**src/rtl/dip_switch_debouncer_pkg.sv**
```systemverilog
// rtl/dip_switch_debouncer_pkg.sv - shared DIP switch bus sizing and debounce defaults
//
// Purpose: bus width, default debounce length and counter width. The DIP/LED
// top and the CPU input port use these values too, so they stay consistent.
// Ports:   none (package)
package dip_switch_debouncer_pkg;

  localparam int DIP_WIDTH            = 4;
  localparam int DIP_DEBOUNCE_DEFAULT = 16;
  // Wide enough to hold DIP_DEBOUNCE_DEFAULT-1
  localparam int DIP_CNT_W            = 5;

endpackage : dip_switch_debouncer_pkg

```
**src/rtl/debounce_bit.sv**
```systemverilog
// rtl/debounce_bit.sv - synchroniser and stability counter for one switch bit
//
// Purpose: brings one raw switch level into the clock domain through two
//          flops. It accepts a new level only after DEBOUNCE_CYCLES consecutive
//          samples that disagree with the published level.
// Ports:
//   clk     in   rising-edge clock
//   reset   in   synchronous active-high reset
//   raw     in   asynchronous bouncing switch level
//   stable  out  debounced level (registered)
//   commit  out  high during the cycle whose edge flips 'stable'
module debounce_bit
  import dip_switch_debouncer_pkg::*;
#(
  parameter int DEBOUNCE_CYCLES = DIP_DEBOUNCE_DEFAULT,
  parameter int CNT_W           = DIP_CNT_W
) (
  input  logic clk,
  input  logic reset,
  input  logic raw,
  output logic stable,
  output logic commit
);

  localparam logic [CNT_W-1:0] LP_CNT_LAST = CNT_W'(DEBOUNCE_CYCLES - 1);

  logic             r_s1;
  logic             r_s2;
  logic [CNT_W-1:0] r_cnt;
  logic             r_stable;
  logic             w_differs;

  assign w_differs = r_s2 ^ r_stable;
  // The counter never exceeds LP_CNT_LAST: it is cleared on the edge where it
  // would pass it, so reaching the last value with a disagreement is the commit.
  assign commit    = w_differs && (r_cnt == LP_CNT_LAST);
  assign stable    = r_stable;

  always_ff @(posedge clk) begin
    if (reset) begin
      r_s1     <= 1'b0;
      r_s2     <= 1'b0;
      r_cnt    <= '0;
      r_stable <= 1'b0;
    end else begin
      r_s1 <= raw;
      r_s2 <= r_s1;
      if (!w_differs) begin
        // A single agreeing sample restarts the qualification window
        r_cnt <= '0;
      end else if (commit) begin
        r_stable <= r_s2;
        r_cnt    <= '0;
      end else begin
        r_cnt <= r_cnt + 1'b1;
      end
    end
  end

endmodule : debounce_bit

```
**src/rtl/dip_switch_debouncer.sv**
```systemverilog
// rtl/dip_switch_debouncer.sv - debounced DIP switch word with held change event
//
// Purpose: debounces each switch bit independently and publishes a clean word.
//          It raises a change event with the mask of bits that toggled. The
//          event is held until the consumer acknowledges it.
// Ports:
//   clk           in   rising-edge clock
//   reset         in   synchronous active-high reset
//   dip_raw       in   [WIDTH] asynchronous bouncing switch levels
//   dip_stable    out  [WIDTH] debounced switch word
//   change_valid  out  change event pending
//   change_mask   out  [WIDTH] bits toggled since last ack (valid with change_valid)
//   change_ack    in   consumer accepts the pending event
module dip_switch_debouncer
  import dip_switch_debouncer_pkg::*;
#(
  parameter int WIDTH           = DIP_WIDTH,
  parameter int DEBOUNCE_CYCLES = DIP_DEBOUNCE_DEFAULT,
  parameter int CNT_W           = DIP_CNT_W
) (
  input  logic             clk,
  input  logic             reset,
  input  logic [WIDTH-1:0] dip_raw,
  output logic [WIDTH-1:0] dip_stable,
  output logic             change_valid,
  output logic [WIDTH-1:0] change_mask,
  input  logic             change_ack
);

  logic [WIDTH-1:0] w_tog;
  logic             r_valid;
  logic [WIDTH-1:0] r_mask;

  for (genvar g = 0; g < WIDTH; g++) begin : g_bit
    debounce_bit #(
      .DEBOUNCE_CYCLES (DEBOUNCE_CYCLES),
      .CNT_W           (CNT_W)
    ) u_debounce_bit (
      .clk    (clk),
      .reset  (reset),
      .raw    (dip_raw[g]),
      .stable (dip_stable[g]),
      .commit (w_tog[g])
    );
  end

  always_ff @(posedge clk) begin
    if (reset) begin
      r_valid <= 1'b0;
      r_mask  <= '0;
    end else if (!r_valid) begin
      // An ack with nothing pending is ignored
      if (w_tog != '0) begin
        r_valid <= 1'b1;
        r_mask  <= w_tog;
      end
    end else if (change_ack) begin
      // Toggles landing on the ack edge start a new event so none are lost
      if (w_tog == '0) begin
        r_valid <= 1'b0;
        r_mask  <= '0;
      end else begin
        r_mask  <= w_tog;
      end
    end else begin
      // Accumulate; a bit that toggled twice still reads as changed
      r_mask <= r_mask | w_tog;
    end
  end

  assign change_valid = r_valid;
  assign change_mask  = r_mask;

endmodule : dip_switch_debouncer

```
**config.mk**
```make
export PLATFORM = asap7
export DESIGN_NAME = dip_switch_debouncer
export DESIGN_NICKNAME = d
export VERILOG_FILES = /design/src/rtl/dip_switch_debouncer_pkg.sv /design/src/rtl/debounce_bit.sv /design/src/rtl/dip_switch_debouncer.sv
export SDC_FILE = /design/constraint.sdc
export NUM_CORES = 1
export LEC_CHECK = 0
export ABC_AREA = 1
export BUFFER_PORTS_ARGS = -buffer_cell BUFx2_ASAP7_75t_R
export CAP_MARGIN = 10
export CORE_AREA = 3 3 9.5 10.9
export CORNER = TC
export DETAILED_ROUTE_END_ITERATION = 8
export DIE_AREA = 0 0 12.5 13.9
export GPL_TIMING_DRIVEN = 0
export HOLD_SLACK_MARGIN = 8.0
export PLACE_DENSITY = 0.81
export RECOVER_POWER = 100
export SLEW_MARGIN = 5
export SYNTH_ARGS = -nofsm -noshare
export SYNTH_HDL_FRONTEND = slang
export SYNTH_HIERARCHICAL = 1
export SYNTH_MINIMUM_KEEP_SIZE = 0
export SYNTH_SLANG_ARGS = --single-unit
```
**constraint.sdc**
```tcl
# times in ps, capacitances in fF
create_clock -name clk -period 270 [get_ports clk]
set_input_delay 13.5 -clock clk [delete_from_list [all_inputs] [get_ports clk]]
set_output_delay 13.5 -clock clk [all_outputs]
set_load 1 [all_outputs]
```
==> metrics, run 1 <==
Initial Util=0.541; Worst Tran Pin Value=65.6 ps; Max Freq=3.89 GHz; CP Cell Sequence=NOR2x1 > NAND3x2 > NOR2x1 > NOR2x2 > NAND2x2 > NOR2x2 > NOR2x1 > NOR2x2; count of cell types in the netlist=21; core region area=48.6 sq um; cell taking the most area after synthesis=DFFHQNx1; Final Critical Period=257 ps; slew margin rel.=0.795; WP data required=309 ps; Max Root-Sink Buffers=2; Synth top cells by count=37 x DFFHQNx1, 20 x NOR2x1, 20 x NOR2x2; Crit Path Max Fanout=5; Hold Violations, Final=0; largest net degree at the start of global routing=14; Sum Neg Setup Slack=0 ps; Net Count, Synth=173; CTS tree=built; Yosys reg bits=37; WS Path Type=reg -> reg; critical path's top delay family=simple AND/OR/NAND/NOR gates; R2R Setup Slk=13 ps; Mean Syn Cell Area=0.158 sq um; mapped cell area=26.3 sq um; crit end category=flip-flop; Routed WL=383 microns; pwr dens=8550 mW/mm^2; ANT nets after route=0; M4 usage=0.0187; share of cells above drive strength 1=0.443; max_cap viols=0; Layout Cells excl Fill=259; hold slack=11.1 ps; vias=1332; RD Place Congestion=0.485; Iteration-0 DRC Markers=14; Post-Synthesis Cells=166; Most Crowded Layer GR=M3; Boundary Pins=16; count leader, synth=DFFHQNx1; Placed Cells=237; Final WS setup=12.9 ps; maximum vdd drop=1460 uV; outcome=finished clean; routed length per instance=1.48 microns; P&R area growth vs syn=16.2%; yosys synthesis warning count=36; CTS sink cnt=37; # Post-CTS Setup Buffers=0; Startpoint Class=flip-flop; Cell Rows=28; first-pass GRT wire length=651 microns; post-synthesis sequential area ratio=0.411; RSZ-0062 raised after global routing=false; GR Util All Layers=0.0292; hold crit path type=in -> reg; IO Port Bufs=15; clock slew at reported path FFs=32 ps; # H-tree levels=2; Crit-path slowest cell=DFFHQNx1; Layout Skew=4.44 ps; Die Y=13.9 microns; period utilisation layout=0.952; post-synth top area share=0.411; asr flop ratio synth=0; critical path arrival=296 ps; antenna diode instance count=0; clock insertion delay at the later pin of the skew report=52 ps; M3 usage=0.0636; Die W=12.5 microns; Pleak=26.0 nW; CTS Buf Count=5; pre-CTS setup slack=20.2 ps; M2 Resource Use GR=0.0470; Die ar.=174 sq um; CTS root buffer=BUFx2; TritonRoute pass-1 iters=3; Final Slew Violations=0; nets=210; CP Buf/Inv Count=0; GR Overflow Total=0; Max stage delay on crit path=70 ps; DP HPWL=312 microns; vias per std cell=5.14; DRC viols=0; Final setup viols=0; top cells by area, synth=DFFHQNx1 41%, NOR2x2 11%, NOR2x1 6.7%; top_reg_cell synth=DFFHQNx1; vias in the first global route=1478
## path summary, 6_finish.rpt
kind	cells after the start	start	endpoint
setup / recovery	8	g_bit[2].u_debounce_bit/r_cnt[0]$_SDFF_PP0_	change_mask[2]$_SDFFE_PP0P_
hold / removal	4	change_ack	change_valid$_SDFF_PP0_
setup reg to reg	8	g_bit[2].u_debounce_bit/r_cnt[0]$_SDFF_PP0_	change_mask[2]$_SDFFE_PP0P_
hold reg to reg	1	g_bit[1].u_debounce_bit/r_s1$_SDFF_PP0_	g_bit[1].u_debounce_bit/r_s2$_SDFF_PP0_
## through the flow
step                total power, W  instance area (sq um)   util
global route              0.000267                   30.5  0.628
floorplan                 0.000182                   26.3      -
global placement          0.000185                   29.0  0.597
CTS                       0.000260                   30.3  0.625
finish                    0.000261                   30.5  0.628
detailed placement        0.000185                   29.0  0.597
## repair_timing
action	4_1_cts	5_1_grt
hold endpoints to repair	9	4
setup endpoints to repair	0	0
hold buffers	11	4
resized for setup	0	0
## final cells by class
cell class	instances	area, sq um
Fill cell	223	18.1
Sequential cell	37	10.8
Tap cell	56	1.63
Timing Repair Buffer	30	2.19
Multi-Input combinational cell	111	14.5
Clock buffer	7	0.554
Inverter	18	0.816
## cells by family after synthesis
group,Yosys count,share of synthesized area
simple gates,78,0.374
flops,37,0.411
buf+inv,18,0.0316
compound gates,17,0.0794
xor+xnor,16,0.104
## metal layers
layer	vias to the layer above	wire length, microns
M2	711	120
M5	0	14
M6	0	0
M3	35	210
M7	-	0
M1	572	-
M4	14	37
## power breakdown
group	leakage [nW]	switching (W)	total (W)	internal (W)
clock network	0.546	0.0000497	0.0000790	0.0000293
registers	8.16	0.00000230	0.000165	0.000163
logic	17.3	0.00000872	0.0000168	0.00000802
total	26.0	0.0000607	0.000261	0.000200
## registers in the layout (all words and copies together), names as in the netlist
name                         count
g_bit.u_debounce_bit/r_cnt      20
g_bit.u_debounce_bit/r_s2        4
g_bit.u_debounce_bit/stable      4
change_valid                     1
change_mask                      4
g_bit.u_debounce_bit/r_s1        4
## placed cells by master (no fill, tap or decap)
| cell | count |
|---|---|
| AND2x2 | 8 |
| AND2x4 | 4 |
| AND3x2 | 8 |
| AO21x1 | 4 |
| AOI211x1 | 4 |
| BUFx2 | 36 |
| BUFx4f | 1 |
| DFFHQNx1 | 37 |
| INVx1 | 17 |
| INVx3 | 1 |
| NAND2x2 | 5 |
| NAND3x1 | 1 |
| NAND3x2 | 4 |
| NOR2x1 | 22 |
| NOR2x2 | 18 |
| NOR3x1 | 4 |
| OA21x2 | 1 |
| OAI21x1 | 8 |
| OR3x1 | 4 |
| XNOR2x1 | 8 |
| XNOR2x2 | 4 |
| XOR2x1 | 4 |
## worst reg2reg max path, delay by kind of cell, from the launching register on
family           cells  stage delay [ps]
flip-flops           1               70
AND/OR/NAND/NOR      8              174
No activity file was read; power rests on OpenSTA's default activity.
==> run 2, diff against run 1 <==
==> constraint.sdc (replaced) <==
# times in ps, capacitances in fF
create_clock -name clk -period 280 [get_ports clk]
set_input_delay 14 -clock clk [delete_from_list [all_inputs] [get_ports clk]]
set_output_delay 14 -clock clk [all_outputs]
set_load 1 [all_outputs]
==> run 2 against run 1 <==
Effect of this change:
- sequential share of layout area is 0.48 points higher
- core utilization is 0.84 points lower
- global-route usage hardly changed
- clock power is 3.7% lower
- total power is 4.0% lower
- hold slack worse by 1.1 ps
- register-to-register slack better by 9 ps
- via count is 1.7% lower
- die area stayed put
- final area is 1.3% lower
- sequential power is 4% lower
- fmax is 0.24% lower
- critical endpoint unchanged
- largest power group unchanged
==> metrics, run 2 (same netlist as run 1, synthesis figures left out) <==
Sw Share=0.232 (was 0.233); Sum Neg Setup Slack=0 ps (unchanged); share of cells above drive strength 1=0.422 (was 0.443); post-cts resize count=0 (unchanged); first-pass GRT wire length=649 microns (was 651 microns); period utilisation layout=0.920 (was 0.952); Max Freq=3.88 GHz (was 3.89 GHz); critical path arrival=297 ps (was 296 ps); most frequent cells in the layout=37 x DFFHQNx1, 32 x BUFx2, 24 x NOR2x1, 17 x INVx1, 16 x NOR2x2 (was 37 x DFFHQNx1, 36 x BUFx2, 22 x NOR2x1, 18 x NOR2x2, 17 x INVx1); CTS tree=built (unchanged); Max Root-Sink Buffers=2 (unchanged); Startpoint Class=flip-flop (unchanged); # H-tree levels=2 (unchanged); vias per std cell=5.14 (about the same); Hold Crit Depth=3 (was 4); Crit Path Max Fanout=5 (unchanged); crit end category=flip-flop (unchanged); max_cap viols=0 (unchanged); clock share of power=0.304 (was 0.303); DRC viols=0 (unchanged); Final Critical Period=258 ps (was 257 ps); pwr dens=8320 mW/mm^2 (was 8550 mW/mm^2); GR Overflow Total=0 (unchanged); GR Util All Layers=0.0292 (about the same); IO Port Bufs=15 (unchanged); slew margin rel.=0.790 (was 0.795); WS Path Type=reg -> reg (unchanged); most common cell after layout, fill and taps aside=DFFHQNx1 (unchanged); Worst R2R Path Depth=8 (unchanged); CTS Buf Count=5 (unchanged); outcome=finished clean (unchanged); RD Place Congestion=0.485 (unchanged); Final Slew Violations=0 (unchanged); P&R area growth vs syn=14.6% (was 16.2%); ANT nets after route=0 (unchanged); Largest register FFs=20 (unchanged); Largest Register=g_bit.u_debounce_bit/r_cnt (unchanged); vias in the first global route=1475 (was 1478); clock slew at reported path FFs=33 ps (was 32 ps); Die W=12.5 microns (unchanged); Power Internal=0.000192 W (was 0.000200 W); maximum vdd drop=1410 uV (was 1460 uV); Routed WL=379 microns (was 383 microns); core region area=48.6 sq um (unchanged); DP HPWL=312 microns (unchanged); Die Y=13.9 microns (unchanged); Pleak=25.7 nW (was 26.0 nW); Worst Tran Pin Value=67.1 ps (was 65.6 ps); clock insertion delay at the later pin of the skew report=52 ps (about the same); Switching Power=0.0000581 W (was 0.0000607 W); Initial Util=0.541 (unchanged); Comb power frac=0.061 (was 0.064); fin util=0.619 (was 0.628); nets=206 (was 210); WP data required=319 ps (was 309 ps); Cell Rows=28 (unchanged); Hold Violations, Final=0 (unchanged); CTS sink cnt=37 (unchanged); TritonRoute pass-1 iters=3 (unchanged); Boundary Pins=16 (unchanged); largest net degree at the start of global routing=14 (unchanged); antenna diode instance count=0 (unchanged); routed length per instance=1.49 microns (was 1.48 microns); RSZ-0062 raised after global routing=false (unchanged); CTS root buffer=BUFx2 (unchanged); Layout Skew=4.60 ps (was 4.44 ps); Final setup viols=0 (unchanged); hold crit path type=in -> reg (unchanged); sequential share of power=0.635 (was 0.633); vias=1310 (was 1332); Iteration-0 DRC Markers=18 (was 14); Die ar.=174 sq um (unchanged)
==> run 2: cell count changes in the layout (fill, tap and decap cells not counted) <==
cell and change:
BUFx2 -4, NOR2x1 +2, NOR2x2 -2
==> run 2: what timing repair did <==
| item | 4_1_cts | 5_1_grt |
|---|---|---|
| setup buffers | 0 | 0 |
| hold endpoints to repair | 9 | 1 |
| endpoints found under the setup margin | 0 | 0 |
| hold buffers | 10 | 1 |
==> run 2: cell type report <==
| class | count | area, sq um |
|---|---|---|
| fill | 226 | 18.5 |
| timing repair buffer | 26 | 1.90 |
| inverter | 18 | 0.816 |
| tap | 56 | 1.63 |
| multi-input combinational | 111 | 14.4 |
| sequential | 37 | 10.8 |
| clock buffer | 7 | 0.554 |
==> run 2: power by group through the flow <==
stage / clock network [W] / registers (W) / logic, W
finish: 0.0000761 / 0.000159 / 0.0000152
global route: 0.0000818 / 0.000159 / 0.0000160
CTS: 0.0000767 / 0.000159 / 0.0000150
detailed placement: 0 / 0.000166 / 0.0000126
global placement: 0 / 0.000166 / 0.0000123
floorplan: 0 / 0.000166 / 0.00000934
==> run 2: worst paths after layout <==
| check | start | slack (ps) | end |
|---|---|---|---|
| max | g_bit[2].u_debounce_bit/r_cnt[0]$_SDFF_PP0_ | 22 | change_mask[2]$_SDFFE_PP0P_ |
| min | reset | 10 | g_bit[2].u_debounce_bit/r_s2$_SDFF_PP0_ |
| max reg2reg | g_bit[2].u_debounce_bit/r_cnt[0]$_SDFF_PP0_ | 22 | change_mask[2]$_SDFFE_PP0P_ |
| min reg2reg | g_bit[1].u_debounce_bit/r_s1$_SDFF_PP0_ | 49 | g_bit[1].u_debounce_bit/r_s2$_SDFF_PP0_ |
==> run 2: through the flow <==
step	power [W]	hold slack [ps]	cells	setup WS [ps]	instance area, sq um
after global routing	0.000257	8.03	255	9.10	30.1
after CTS	0.000251	8.35	254	28.8	30.3
after floorplan	0.000175	9.50	166	44.7	26.3
after global placement	0.000178	38.0	237	34.8	29.0
after detailed placement	0.000179	38.3	237	30.2	29.0
final	0.000250	10.0	255	22.3	30.1
==> run 2: per-layer routing <==
metal	routed length, microns	up-vias	global-route usage
M1	-	565	-
M2	121	696	0.0470
M3	206	35	0.0632
M4	37	14	0.0187
M5	14	0	0.0127
M6	0	0	0
M7	0	-	0
==> run 2: critical path: stages (launching register included) <==
cell,delay (ps)
DFFHQNx1,71
NOR2x1,35
NAND3x2,30
NOR2x1,25
NOR2x2,19
NAND2x2,14
NOR2x2,19
NOR2x1,19
NOR2x2,12
